`config.mk`:
```
export PLATFORM = asap7
export DESIGN_NAME = mem_load_unit
export DESIGN_NICKNAME = d
export VERILOG_FILES = /design/src/rtl/mem_pkg.sv /design/src/rtl/load_align_extend.sv /design/src/rtl/mem_load_unit.sv
export SDC_FILE = /design/constraint.sdc
export NUM_CORES = 1
export LEC_CHECK = 0
export BUFFER_PORTS_ARGS = -buffer_cell BUFx2_ASAP7_75t_R
export CAP_MARGIN = 40
export CELL_PAD_IN_SITES_DETAIL_PLACEMENT = 1
export CELL_PAD_IN_SITES_GLOBAL_PLACEMENT = 2
export CORE_MARGIN = 2
export CORE_UTILIZATION = 29
export CORNER = WC
export DETAILED_ROUTE_END_ITERATION = 12
export PLACE_DENSITY_LB_ADDON = 0.1
export SLEW_MARGIN = 20
export SYNTH_ARGS = -nofsm -noshare
export SYNTH_HDL_FRONTEND = slang
export SYNTH_SLANG_ARGS = --single-unit
```
`constraint.sdc`:
```
# times in ps, capacitances in fF
create_clock -name clk -period 420 [get_ports clk]
set_input_delay 21 -clock clk [delete_from_list [all_inputs] [get_ports clk]]
set_output_delay 21 -clock clk [all_outputs]
set_load 0.5 [all_outputs]
```
`src/rtl/mem_pkg.sv`:
```
// Shared definitions for the load unit: func3 encodings, response error codes,
// controller state encoding and the func3 legality helper.
package mem_pkg;

    localparam logic [2:0] LB  = 3'b000;
    localparam logic [2:0] LH  = 3'b001;
    localparam logic [2:0] LW  = 3'b010;
    localparam logic [2:0] LD  = 3'b011;
    localparam logic [2:0] LBU = 3'b100;
    localparam logic [2:0] LHU = 3'b101;
    localparam logic [2:0] LWU = 3'b110;

    localparam logic [1:0] ERR_NONE     = 2'b00;
    localparam logic [1:0] ERR_MISALIGN = 2'b01;
    localparam logic [1:0] ERR_ILLEGAL  = 2'b10;

    typedef enum logic [2:0] {
        IDLE  = 3'd0,
        REQ0  = 3'd1,
        WAIT0 = 3'd2,
        REQ1  = 3'd3,
        WAIT1 = 3'd4,
        RESP  = 3'd5
    } state_t;

    // Doubleword and unsigned-word loads exist only on a 64-bit datapath.
    function automatic logic func3_legal(input logic [2:0] func3, input logic is_rv64);
        logic legal;
        case (func3)
            LB, LH, LW, LBU, LHU: legal = 1'b1;
            LD, LWU:              legal = is_rv64;
            default:              legal = 1'b0;
        endcase
        return legal;
    endfunction

endpackage

```
`src/rtl/load_align_extend.sv`:
```
// Combinational byte/half/word/double select from a two-beat window,
// followed by sign or zero extension to XLEN.
module load_align_extend #(
    parameter int XLEN  = 32,
    parameter int OFF_W = $clog2(XLEN / 8)
) (
    input  logic [XLEN-1:0]  lo,
    input  logic [XLEN-1:0]  hi,
    input  logic [OFF_W-1:0] off,
    input  logic [2:0]       func3,
    output logic [XLEN-1:0]  result
);

    logic [XLEN-1:0] shifted_s;
    logic [XLEN-1:0] keep_s;
    logic            sign_s;
    logic            ext_s;

    // Shift the addressed byte to bit 0, keep the access size, fill the rest.
    always_comb begin
        shifted_s = XLEN'({hi, lo} >> {off, 3'b000});
        case (func3[1:0])
            2'b00: begin
                keep_s = XLEN'(8'hFF);
                sign_s = shifted_s[7];
            end
            2'b01: begin
                keep_s = XLEN'(16'hFFFF);
                sign_s = shifted_s[15];
            end
            2'b10: begin
                keep_s = XLEN'(32'hFFFF_FFFF);
                sign_s = shifted_s[31];
            end
            default: begin
                keep_s = {XLEN{1'b1}};
                sign_s = shifted_s[XLEN-1];
            end
        endcase
        ext_s  = ~func3[2] & sign_s;
        result = (shifted_s & keep_s) | ({XLEN{ext_s}} & ~keep_s);
    end

endmodule

```
`src/rtl/mem_load_unit.sv`:
```
// Handshaked load unit: one or two aligned memory beats per load, then align/extend.
// Define MEM_LOAD_SPLIT_EN to split word-crossing loads into two beats.
module mem_load_unit
    import mem_pkg::*;
#(
    parameter int XLEN   = 32,
    parameter int ADDR_W = 32,
    parameter int TAG_W  = 5
) (
    input  logic              clk,
    input  logic              reset,
    input  logic              req_valid,
    output logic              req_ready,
    input  logic [ADDR_W-1:0] req_addr,
    input  logic [2:0]        req_func3,
    input  logic [TAG_W-1:0]  req_tag,
    output logic              mem_req_valid,
    input  logic              mem_req_ready,
    output logic [ADDR_W-1:0] mem_req_addr,
    input  logic              mem_rsp_valid,
    input  logic [XLEN-1:0]   mem_rsp_data,
    output logic              rsp_valid,
    input  logic              rsp_ready,
    output logic [XLEN-1:0]   rsp_data,
    output logic [TAG_W-1:0]  rsp_tag,
    output logic [1:0]        rsp_err
);

    localparam int NBYTES = XLEN / 8;
    localparam int OFF_W  = $clog2(NBYTES);
    localparam logic [ADDR_W-1:0] ALIGN_MASK  = ~ADDR_W'(NBYTES - 1);
    localparam logic [ADDR_W-1:0] BEAT_STRIDE = ADDR_W'(NBYTES);

    state_t            state_r;
    state_t            state_nxt_s;
    logic              req_ready_r;
    logic              mem_req_valid_r;
    logic              rsp_valid_r;
    logic [ADDR_W-1:0] mem_req_addr_r;
    logic [XLEN-1:0]   rsp_data_r;
    logic [TAG_W-1:0]  rsp_tag_r;
    logic [1:0]        rsp_err_r;
    logic [OFF_W-1:0]  off_r;
    logic [2:0]        func3_r;
`ifdef MEM_LOAD_SPLIT_EN
    logic [ADDR_W-1:0] addr_r;
    logic              crossing_r;
    logic [XLEN-1:0]   lo_r;
`endif

    logic              req_legal_s;
    logic              req_crossing_s;
    logic [1:0]        req_err_s;
    logic [XLEN-1:0]   beat_lo_s;
    logic [XLEN-1:0]   beat_hi_s;
    logic              beat_done_s;
    logic [XLEN-1:0]   result_s;

    function automatic logic crosses(input logic [OFF_W-1:0] off, input logic [1:0] size_code);
        logic [4:0] size_b;
        size_b = 5'd1 << size_code;
        return (5'(off) + size_b) > 5'(NBYTES);
    endfunction

    // Classify the incoming request before it is accepted.
    always_comb begin
        req_legal_s    = func3_legal(req_func3, XLEN == 64);
        req_crossing_s = crosses(req_addr[OFF_W-1:0], req_func3[1:0]);
        if (!req_legal_s) begin
            req_err_s = ERR_ILLEGAL;
        end
`ifndef MEM_LOAD_SPLIT_EN
        else if (req_crossing_s) begin
            req_err_s = ERR_MISALIGN;
        end
`endif
        else begin
            req_err_s = ERR_NONE;
        end
    end

    // Controller next-state logic.
    always_comb begin
        state_nxt_s = state_r;
        case (state_r)
            IDLE: begin
                if (req_valid) begin
                    if (req_err_s != ERR_NONE) state_nxt_s = RESP;
                    else                       state_nxt_s = REQ0;
                end else begin
                    state_nxt_s = IDLE;
                end
            end
            REQ0: begin
                if (mem_req_ready) state_nxt_s = WAIT0;
                else               state_nxt_s = REQ0;
            end
            WAIT0: begin
                if (mem_rsp_valid) begin
`ifdef MEM_LOAD_SPLIT_EN
                    if (crossing_r) state_nxt_s = REQ1;
                    else            state_nxt_s = RESP;
`else
                    state_nxt_s = RESP;
`endif
                end else begin
                    state_nxt_s = WAIT0;
                end
            end
`ifdef MEM_LOAD_SPLIT_EN
            REQ1: begin
                if (mem_req_ready) state_nxt_s = WAIT1;
                else               state_nxt_s = REQ1;
            end
            WAIT1: begin
                if (mem_rsp_valid) state_nxt_s = RESP;
                else               state_nxt_s = WAIT1;
            end
`endif
            RESP: begin
                if (rsp_ready) state_nxt_s = IDLE;
                else           state_nxt_s = RESP;
            end
            default: state_nxt_s = IDLE;
        endcase
    end

    // The final beat is combined straight from the memory bus; only the first of two is held.
    always_comb begin
`ifdef MEM_LOAD_SPLIT_EN
        if (state_r == WAIT1) begin
            beat_lo_s = lo_r;
            beat_hi_s = mem_rsp_data;
        end else begin
            beat_lo_s = mem_rsp_data;
            beat_hi_s = {XLEN{1'b0}};
        end
`else
        beat_lo_s = mem_rsp_data;
        beat_hi_s = {XLEN{1'b0}};
`endif
        beat_done_s = mem_rsp_valid && (state_nxt_s == RESP) &&
                      ((state_r == WAIT0) || (state_r == WAIT1));
    end

    load_align_extend #(
        .XLEN  (XLEN),
        .OFF_W (OFF_W)
    ) u_align (
        .lo     (beat_lo_s),
        .hi     (beat_hi_s),
        .off    (off_r),
        .func3  (func3_r),
        .result (result_s)
    );

    // State, capture registers and registered handshake outputs.
    always_ff @(posedge clk) begin
        if (reset) begin
            state_r         <= IDLE;
            req_ready_r     <= 1'b1;
            mem_req_valid_r <= 1'b0;
            rsp_valid_r     <= 1'b0;
            mem_req_addr_r  <= {ADDR_W{1'b0}};
            rsp_data_r      <= {XLEN{1'b0}};
            rsp_tag_r       <= {TAG_W{1'b0}};
            rsp_err_r       <= ERR_NONE;
            off_r           <= {OFF_W{1'b0}};
            func3_r         <= 3'b000;
`ifdef MEM_LOAD_SPLIT_EN
            addr_r          <= {ADDR_W{1'b0}};
            crossing_r      <= 1'b0;
            lo_r            <= {XLEN{1'b0}};
`endif
        end else begin
            state_r         <= state_nxt_s;
            req_ready_r     <= (state_nxt_s == IDLE);
            mem_req_valid_r <= (state_nxt_s == REQ0) || (state_nxt_s == REQ1);
            rsp_valid_r     <= (state_nxt_s == RESP);
            if ((state_r == IDLE) && req_valid) begin
                off_r          <= req_addr[OFF_W-1:0];
                func3_r        <= req_func3;
                rsp_tag_r      <= req_tag;
                rsp_err_r      <= req_err_s;
                rsp_data_r     <= {XLEN{1'b0}};
                mem_req_addr_r <= req_addr & ALIGN_MASK;
`ifdef MEM_LOAD_SPLIT_EN
                addr_r         <= req_addr;
                crossing_r     <= req_crossing_s;
`endif
            end
            if (beat_done_s) begin
                rsp_data_r <= result_s;
            end
`ifdef MEM_LOAD_SPLIT_EN
            if ((state_r == WAIT0) && mem_rsp_valid && crossing_r) begin
                lo_r           <= mem_rsp_data;
                mem_req_addr_r <= (addr_r & ALIGN_MASK) + BEAT_STRIDE;
            end
`endif
        end
    end

    assign req_ready     = req_ready_r;
    assign mem_req_valid = mem_req_valid_r;
    assign mem_req_addr  = mem_req_addr_r;
    assign rsp_valid     = rsp_valid_r;
    assign rsp_data      = rsp_data_r;
    assign rsp_tag       = rsp_tag_r;
    assign rsp_err       = rsp_err_r;

endmodule
```
== Word-level counts from Yosys, hierarchy flattened ==
Cells that the tools add are included.
Widths: inputs -> output; s select.

* Input bits: 78
* Output and inout bits: 74
* ROM bits: 0
* Latch bits: 0
* Memory bits (writable): 0
* Memories kept: 0
* Word-level logic and storage cells: 57
* Bits in registers: 80

* Order comparisons: 1
* Divide/modulo/power cells: 0
* Multiplexer cells: 13
* Shifts and indexed selects: 2
* Bitwise operators: 6
* Reduce and logical (&&, ||, !) cells: 12
* Multiply operators: 0
* Equal/unequal tests: 12
* $add $sub $neg: 1

{| class="wikitable"
|+ Operators by type and width
! cell !! count
|-
| $and 32x32->32 || 2
|-
| $mux 32 || 2
|-
| $pmux 32 s2 || 1
|-
| $not 32->32 || 1
|-
| $or 32x32->32 || 1
|-
| $shr 32x5->32 || 1
|-
| $eq 3x3->1 const B || 5
|-
| $mux 3 || 4
|-
| $pmux 3 s4 || 1
|-
| $eq 3x1->1 const B || 3
|-
| $eq 3x2->1 const B || 3
|-
| $logic_not 3->1 || 3
|-
| $add 2x5->5 || 1
|-
| $gt 5x3->1 const B || 1
|-
| $reduce_or 5->1 || 1
|-
| $shl 1x2->5 const A || 1
|-
| $mux 2 || 2
|-
| $reduce_bool 2->1 || 2
|-
| $logic_and 1x1->1 || 3
|-
| $eq 2x1->1 const B || 1
|-
| $logic_not 2->1 || 1
|-
| $logic_or 1x1->1 || 2
|-
| $mux 1 || 2
|-
| $pmux 1 s2 || 1
|-
| other kinds (2) || 2
|}

== Logic depth before layout (Yosys ltp) ==
Gate-level depths: netlist of run 1.

* Word-level depth: 13
* Depth in mapped cells: 8

== Hierarchy ==
Synthesis of run 1 repeated with hierarchy kept, for this count alone.

* Cells, all modules: 680
* Area total of the unflattened synthesis: 80.380 um2

{| class="wikitable"
|+ Modules (own cells, without submodules)
! module !! area each (um2) !! seq. area each (um2) !! cells an instance !! instances
|-
| mem_load_unit || 56.979 || 23.036 || 434 || 1
|-
| load_align_extend || 23.401 || 0.000 || 246 || 1
|}

== Worst setup path before layout of run 1 ==
Ideal clock, no wire load.

* Path type: reg-to-reg
* Start point: reg func3_r[1]
* End point: reg rsp_data_r[21], in the netlist rsp_data[21]
* Setup time: 7.9 ps
* Slack: 2.8 ps
* Data arrival time: 409.3 ps
* Cell stages (with the launch flop): 8
* Buffers on the path: 2
* Data required time: 412.1 ps
* Clock period less this slack: 417.2 ps
* Path through: DFFHQNx1 > NAND2x1 > INVx1 > OA211x2 > OA211x2 > BUFx6f > OA211x2 > BUFx6f

* Word-level cells in the longest chain between the ends: 6

{| class="wikitable"
|+ Ends and longest elaborated chain
! element !! RTL line !! source
|-
| start: declaration || mem_load_unit.sv:44 || <nowiki>logic [2:0] func3_r;</nowiki>
|-
| start signal: assignment || mem_load_unit.sv:182 || <nowiki>func3_r <= req_func3;</nowiki>
|-
| $eq 2x1->1 / $logic_not 2->1 (equally long branches) || load_align_extend.sv:22 || <nowiki>case (func3[1:0])</nowiki>
|-
| $pmux 1 s2 / $pmux 32 s2 (equally long branches) || load_align_extend.sv:22 ||
|-
| $and 1x1->1 / $not 32->32 (equally long branches) || load_align_extend.sv:40, load_align_extend.sv:41 ||
|-
| $and 32x32->32 || load_align_extend.sv:41 || <nowiki>result = (shifted_s & keep_s) | ({XLEN{ext_s}} & ~keep_s);</nowiki>
|-
| $or 32x32->32 * || load_align_extend.sv:41 ||
|-
| $mux 32 * || mem_load_unit.sv:192 || <nowiki>if (beat_done_s) begin</nowiki>
|-
| end signal: assignment || mem_load_unit.sv:165 || <nowiki>rsp_data_r <= {XLEN{1'b0}};</nowiki>
|-
| end signal: assignment || mem_load_unit.sv:185 || <nowiki>rsp_data_r <= {XLEN{1'b0}};</nowiki>
|-
| end signal: assignment || mem_load_unit.sv:193 || <nowiki>rsp_data_r <= result_s;</nowiki>
|-
| end: declaration || mem_load_unit.sv:40 || <nowiki>logic [XLEN-1:0] rsp_data_r;</nowiki>
|}

Mark *: on every way between the ends. The rest lies on a longest branch, timed or not.
A chain may end at the register's enable or synchronous reset.

== Final worst setup path of run 1 ==
* Start point: reg off_r[1]
* End point: reg rsp_data_r[27], in the netlist rsp_data[27]

* Word-level cells in the longest chain between the ends: 6

{| class="wikitable"
|+ Ends and longest elaborated chain
! element !! RTL line !! source
|-
| start: declaration || mem_load_unit.sv:43 || <nowiki>logic [OFF_W-1:0] off_r;</nowiki>
|-
| start signal: assignment || mem_load_unit.sv:168 || <nowiki>off_r <= {OFF_W{1'b0}};</nowiki>
|-
| start signal: assignment || mem_load_unit.sv:181 || <nowiki>off_r <= req_addr[OFF_W-1:0];</nowiki>
|-
| $shr 32x5->32 * || load_align_extend.sv:21 || <nowiki>shifted_s = XLEN'({hi, lo} >> {off, 3'b000});</nowiki>
|-
| $pmux 1 s2 || load_align_extend.sv:22 ||
|-
| $and 1x1->1 || load_align_extend.sv:40 || <nowiki>ext_s = ~func3[2] & sign_s;</nowiki>
|-
| $and 32x32->32 || load_align_extend.sv:41 ||
|-
| $or 32x32->32 * || load_align_extend.sv:41 ||
|-
| $mux 32 * || mem_load_unit.sv:192 ||
|}

Marks and branches as above.

==> flow_summary_export.csv, run 1 <==
group,metric,value,unit
routing,drtPass1Iterations,3,
yosys,synth_cell_type_count,27,
timing,hold_viol,0,
timing,max_slew_margin,65.03,%
routing,route.detailed.drc,0,
layout,fin_util,37.22,%
yosys,synthTopCellsByArea,"DFFHQNx1 (36%), OA211x2 (12%), BUFx2 (10%)",
worst_setup_path,crit_path_end,"rsp_data[27]$_SDFFE_PP0P_",
worst_setup_path,crit_arrival,491,ps
worst_setup_path,cp.buffers_inverters,0,
clock_network,cts.sinks,79,
worst_setup_path,cp-startpoint,"off_r[1]$_SDFFE_PP0P_",
floorplan,die_w,18.81,um
layout,final_cells,824,
clock_network,clk_pin_slew_worst_paths,38,ps
worst_setup_path,crit_chain,"AND2x4, AO21x2, AO221x1, OA211x2, OA211x2",
layout,mostFrequentLayoutCells,"BUFx2 (245), INVx1 (87), DFFHQNx1 (77), OA211x2 (69), NAND2x1 (49)",
timing,worst_pin_slew,111.9,ps
routing,ant_nets,0,
timing,max_freq,2.492,GHz
routing,wl_per_cell,2.316,um
floorplan,rows,54,
yosys,postSynthAreaPerCell,0.1165,um2
timing,finalClockSkew,5.898,ps
outcome,status,"completed",
yosys,synth_top_area_share,36.21,%
global_routing,grt_max_degree,37,
worst_setup_path,critPathKind,"flop to flop",
clock_network,numCtsBuffers,9,
worst_setup_path,critPathMaxFanout,8,
power,ir_drop,1.382,mV
routing,vias_per_cell,6.364,
clock_network,htree_levels,3,
layout,area_growth,25.76,%
timing,tns,0,ps
placement,gp_congestion,0.5480,
placement,dp.final_hpwl,1398,um
worst_setup_path,cp-start-kind,"flop",
placement,place_area,71.18,um2
worst_setup_path,cp_common_cell,"OA211x2",
yosys,yosysWarnings,1,
yosys,seq_area_frac_synth,36.21,%
floorplan,fp.dieH,18.81,um
placement,placed_cells,719,
worst_setup_path,reg2reg_depth,5,
timing,setup_viol,0,
timing,fin_hold_ws,8.196,ps
yosys,yosys.area.top_type,"DFFHQNx1",
worst_setup_path,required,510,ps
power,power_density,5979,mW/mm2
timing,fin_crit,401.2,ps
layout,final_area,80.00,um2
timing,drv_slew,0,
power,power.leakage,1001,nW
clock_network,ctsLongestPathBuffers,2,
yosys,synth_area,63.61,um2
layout,num_antenna_cells,0,
floorplan,core_area,214.9,um2
floorplan,initial_core_util,29.60,%
worst_setup_path,r2r_end,"rsp_data[27]$_SDFFE_PP0P_",
layout,nNetsFinal,789,
worst_setup_path,slowest_stage,"DFFHQNx2",
floorplan,io_pins,152,
worst_setup_path,endpoint_kind,"flop",
floorplan,dieArea,353.8,um2
clock_network,clk_latency,95,ps
clock_network,cts_tree,"built",
worst_setup_path,rrSetupSlack,19,ps
yosys,ys_ff_latch,79,
routing,wl,1908,um
clock_network,root_buffer,"BUFx4",
layout,layout_commonest_cell,"BUFx2",
worst_setup_path,critPathMaxStageDelay,124,ps
global_routing,grt_overflow,0,
worst_hold_path,hold_path.startpoint,"mem_rsp_data[30]",
routing,vias,5244,
timing,finalCritPeriodShare,95.53,%
global_routing,first_global_vias,5115,
worst_setup_path,r2r_start,"off_r[1]$_SDFFE_PP0P_",
layout,n_fill_cell,1396,
yosys,syn_inst,546,
worst_setup_path,crit_cells,5,
layout,layout-drive-gt1-share,53.91,%
routing,drt-initial-drc-count,88,
worst_hold_path,hold_path.class,"input pin to flop",
placement,io_buffer_count,149,
worst_setup_path,cp_top_family,"compound AO/OA/AOI/OAI gates",
global_routing,grt_use_total,6.295,%
global_routing,grt_pass1_wl,2867,um
flow_run,drv_cap,0,
timing,rsz0062_at_grt,"no",
## how the worst min path moves through the flow
stage,to,cells after the start
after floorplan,rsp_err[1]$_SDFFE_PP0P_,3
after global placement,mem_req_addr[2]$_SDFFE_PP0P_,2
final,rsp_data[30]$_SDFFE_PP0P_,3
after detailed placement,mem_req_addr[6]$_SDFFE_PP0P_,2
after global routing,rsp_data[24]$_SDFFE_PP0P_,3
after CTS,func3_r[0]$_SDFFE_PP0P_,3
## kinds of logic after synthesis
group / count (synthesis) / synth area share [%]
buffers and inverters: 193 / 19.44
other: 1 / 0.06876
and+or+nand+nor: 103 / 14.46
DFF: 79 / 36.21
AOI/OAI and AO/OA: 170 / 29.82
## routing by layer
layer  part of all wire (%)  wire length [um]  global-route usage, %
M7                        0                 0                      0
M6                        0                 0                      0
M5                      5.6               106                  2.675
M4                       11               204                  3.802
M3                       45               850                  11.82
M2                       39               747                  12.67
## worst min-delay path, delay by kind of cell
kind                   cells  cell delay (ps)
AO/OA/AOI/OAI              2               76
buffers and inverters      1               28
## area by class of cell
cell class	instances	area, um2	area share (%)
multi-input cells	274	28.34	35.43
flip-flops and latches	79	23.07	28.83
repair buffers	255	19.16	23.95
inverters	90	3.980	4.975
well taps	108	3.149	3.937
clock buffers	14	2.041	2.551
clock inverters	2	0.1750	0.2187
tie cells	2	0.08748	0.1093
## Yosys cell counts, drive strengths merged
library cell,instances
BUF,103
INV,90
DFFHQN,79
OA211,68
NAND2,50
AO21,48
AND2,26
AO32,24
OA21,11
AO22,9
AND3,8
NOR2,8
AOI211,7
OR3,6
OR4,2
AND5,1
AO211,1
AO221,1
AOI21,1
NOR3,1
OR2,1
TIELO,1
## flip-flops by register name (all words and copies together), names as in the netlist, 2 cells and up
name and flops:
rsp_data 32, off_r 2, state_r 3, func3_r 3
rsp_tag 5, mem_req_addr 30, rsp_err 2
## power breakdown
group / internal (mW) / switching [mW]
logic: 0.0726 / 0.0614
clock network: 0.0760 / 0.0642
registers: 0.193 / 0.00979
## per-stage QoR
stage	setup WS [ps]	power, mW
finish	18.76	0.4783
global route	4.844	0.4966
CTS	1.881	0.4803
detailed placement	6.584	0.3333
global placement	13.72	0.3322
floorplan	2.750	0.3084
## timing repair
item | CTS | global route
setup buffers | 0 | 3
setup endpoints to repair | 0 | 23
hold buffers | 83 | 2
endpoints found under the hold margin | 51 | 2
resized for setup | 0 | 2
Power figures use the tool's default switching activity.
==> run 2: changes to the inputs <==
--- a/config.mk
+++ b/config.mk
@@ -10,11 +10,14 @@
 export CELL_PAD_IN_SITES_DETAIL_PLACEMENT = 1
 export CELL_PAD_IN_SITES_GLOBAL_PLACEMENT = 2
 export CORE_MARGIN = 2
-export CORE_UTILIZATION = 29
+export CORE_UTILIZATION = 30
 export CORNER = WC
 export DETAILED_ROUTE_END_ITERATION = 12
+export MAX_ROUTING_LAYER = M5
 export PLACE_DENSITY_LB_ADDON = 0.1
 export SLEW_MARGIN = 20
 export SYNTH_ARGS = -nofsm -noshare
 export SYNTH_HDL_FRONTEND = slang
+export SYNTH_HIERARCHICAL = 1
+export SYNTH_MINIMUM_KEEP_SIZE = 0
 export SYNTH_SLANG_ARGS = --single-unit
==> run 2 against run 1 <==
Net effect:
- the run now ends with setup timing unresolved
- combinational power is 47% higher
- via count is 19% higher
- synthesized cell count is 25% higher
- count of clock-buffer cells in the layout is 2 lower
- die area is 17% higher
- final cell count is 25% higher
- synthesized area is 26% higher
- clock skew is 2.7 ps higher
- worst setup slack worse by 19 ps
- highest routed layer unchanged
- power is 13% higher
- register-to-register slack worse by 19 ps
==> flow_summary_export.csv, run 2 <==
group,metric,value,unit
outcome,status,"finished, violations left",
outcome,violations,"setup timing",
timing,hold_viol,0,
layout,final_area,97.89,um2
layout,n_fill_cell,1743,
routing,route.detailed.drc,0,
routing,vias_per_cell,6.032,
flow_run,drv_cap,0,
timing,worst_pin_slew,130.6,ps
yosys,synth.most_common_cell,"INVx1",
worst_setup_path,crit_arrival,498,ps
power,switching_share,31.49,%
yosys,seq_area_frac_synth,28.66,%
yosys,ys_top_cells_by_count,"INVx1 (146), DFFHQNx1 (79), OA211x2 (79)",
power,power_frac_comb,36.6,%
worst_hold_path,hold_path.class,"input pin to flop",
global_routing,grt_overflow,0,
routing,drtPass1Iterations,3,
routing,wl_per_cell,2.070,um
clock_network,cts.sinks,79,
layout,seq_area,23.04,um2
layout,area_growth,21.78,%
power,clkPwrFrac,26.9,%
power,p_sw,0.1699,mW
floorplan,rows,60,
clock_network,htree_levels,3,
timing,fin_crit,420.7,ps
yosys,postSynthAreaPerCell,0.1182,um2
floorplan,fp.dieH,20.37,um
placement,gp_congestion,0.5631,
layout,largest_reg_flops,32,
yosys,syn_inst,680,
worst_setup_path,cp-start-kind,"flop",
routing,vias,6237,
floorplan,dieArea,414.9,um2
yosys,ys_ff_latch,79,
layout,nNetsFinal,987,
yosys,synth_adder_area_share,0,%
timing,drv_slew,0,
routing,wl,2140,um
yosys,async_flop_share,0,%
placement,dp.final_hpwl,1582,um
routing,drt-initial-drc-count,74,
layout,mostFrequentLayoutCells,"BUFx2 (250), INVx1 (143), OA211x2 (79), DFFHQNx1 (79), NAND2x1 (48)",
power,power.total,0.5397,mW
clock_network,clk_latency,98,ps
yosys,yosys_most_used_dff,"DFFHQNx1",
global_routing,first_global_vias,6504,
clock_network,root_buffer,"BUFx4",
yosys,synth_cell_type_count,30,
yosys,yosys.area.top_type,"DFFHQNx1",
power,power_density,5514,mW/mm2
floorplan,initial_core_util,30.43,%
timing,finalClockSkew,8.641,ps
worst_setup_path,critPathKind,"flop to flop",
yosys,synth_compound_area_share,27.73,%
yosys,synth_area,80.38,um2
layout,layout_commonest_cell,"BUFx2",
clock_network,cts_tree,"built",
floorplan,io_pins,152,
layout,fin_util,37.05,%
floorplan,die_w,20.37,um
yosys,synthSimpleGateAreaFrac,22.33,%
power,ir_drop,1.521,mV
worst_setup_path,required,497,ps
timing,rsz0062_at_grt,"yes",
yosys,synth_top_area_share,28.66,%
layout,multi_input_area,40.24,um2
layout,layout-drive-gt1-share,52.84,%
yosys,synth-xor-area-share,0,%
routing,ant_nets,0,
power,power.leakage,1291,nW
timing,finalCritPeriodShare,100.2,%
timing,timing.final.ws_setup,-0.6746,ps
global_routing,grt_max_degree,42,
timing,setup_viol,2,
timing,tns,-0.9403,ps
global_routing,grt_pass1_wl,3313,um
layout,num_antenna_cells,0,
yosys,synthTopCellsByArea,"DFFHQNx1 (29%), OA211x2 (11%), BUFx6f (9.3%)",
yosys,yosysWarnings,33,
worst_setup_path,critPathMaxFanout,8,
worst_setup_path,endpoint_kind,"flop",
clock_network,ctsLongestPathBuffers,2,
timing,max_slew_margin,59.20,%
timing,max_freq,2.377,GHz
clock_network,numCtsBuffers,9,
floorplan,core_area,264.2,um2
clock_network,clk_pin_slew_worst_paths,39,ps
global_routing,grt_use_total,8.142,%
power,sequentialPowerShare,36.5,%
power,intPower,0.3685,mW
placement,place_area,89.07,um2
timing,fin_hold_ws,6.631,ps
yosys,synth_comb_area_leader,"compound AO/OA/AOI/OAI gates",
placement,io_buffer_count,149,
-- run 2: cell count changes after synthesis, moves of 7 or more --
cell,delta
AO22x1,-9
OR2x2,+40
OA211x2,+11
AND2x4,+29
OR3x1,+21
AOI211x1,+12
BUFx2,-58
AOI21x1,+9
OA21x2,+7
OAI22x1,+32
AO21x1,-34
AO32x1,-22
BUFx6f,+39
INVx1,+58
-- run 2: worst paths after layout --
kind,to,slack [ps],cells past startpoint,start
hold reg to reg,rsp_data[25]$_SDFFE_PP0P_,104,2,rsp_data[25]$_SDFFE_PP0P_
setup reg to reg,rsp_data[14]$_SDFFE_PP0P_,-0.7,9,off_r[1]$_SDFFE_PP0P_
hold / removal,off_r[1]$_SDFFE_PP0P_,7,3,req_addr[1]
setup / recovery,rsp_data[14]$_SDFFE_PP0P_,-0.7,9,off_r[1]$_SDFFE_PP0P_
-- run 2: critical path, stage by stage, from the launching register on --
cell and delay (ps):
DFFHQNx1 91, INVx3 30, NAND2x1 19, OA211x2 57, OR5x1 72, BUFx6f 39
NAND2x1 22, INVx1 16, OAI22x1 21, AND2x4 35
-- run 2: per-layer routing --
metal  share of wire [%]  GRT usage (%)  wire length, um
M4                   8.3          2.864              177
M6                     0              -                0
M2                    38          12.21              803
M5                   6.0          2.508              129
M7                     0              -                0
M3                    48          12.90             1029
-- run 2: logic make-up (layout without fill, tap and decap cells) --
kind of cell / count (synthesis) / count (layout)
flip-flops: 79 / 79
AND/OR/NAND/NOR: 184 / 184
AO/OA/AOI/OAI: 178 / 178
other: 1 / 42
buffers and inverters: 238 / 431
-- run 2: repair_timing --
action | in CTS | in global routing
hold endpoints to repair | 47 | 0
setup buffers | 3 | 1
resized for setup | 1 | 2
endpoints found under the setup margin | 13 | 21
pin swaps | 4 | 0
hold buffers | 85 | 0
-- run 2: power groups by stage --
stage               combinational (mW)  sequential (mW)  clock (mW)
floorplan                        0.175            0.204           0
global placement                 0.186            0.204           0
detailed placement               0.187            0.204           0
CTS                              0.199            0.197       0.149
global route                     0.210            0.198       0.153
finish                           0.198            0.197       0.145
-- run 2: cell type report --
type,count,area share (%)
Tie cell,42,1.877
Clock buffer,12,1.906
Sequential cell,79,23.53
Clock inverter,4,0.3873
Timing Repair Buffer,267,20.88
Inverter,148,6.732
Multi-Input combinational cell,362,41.11
Tap cell,120,3.575
-- run 2: stage by stage --
stage                     setup WS, ps  std cells
after CTS                       -3.017       1033
after global routing            -19.64       1034
final                          -0.6746       1034
after global placement           2.798        929
after detailed placement        -5.004        929
after floorplan                  1.455        721
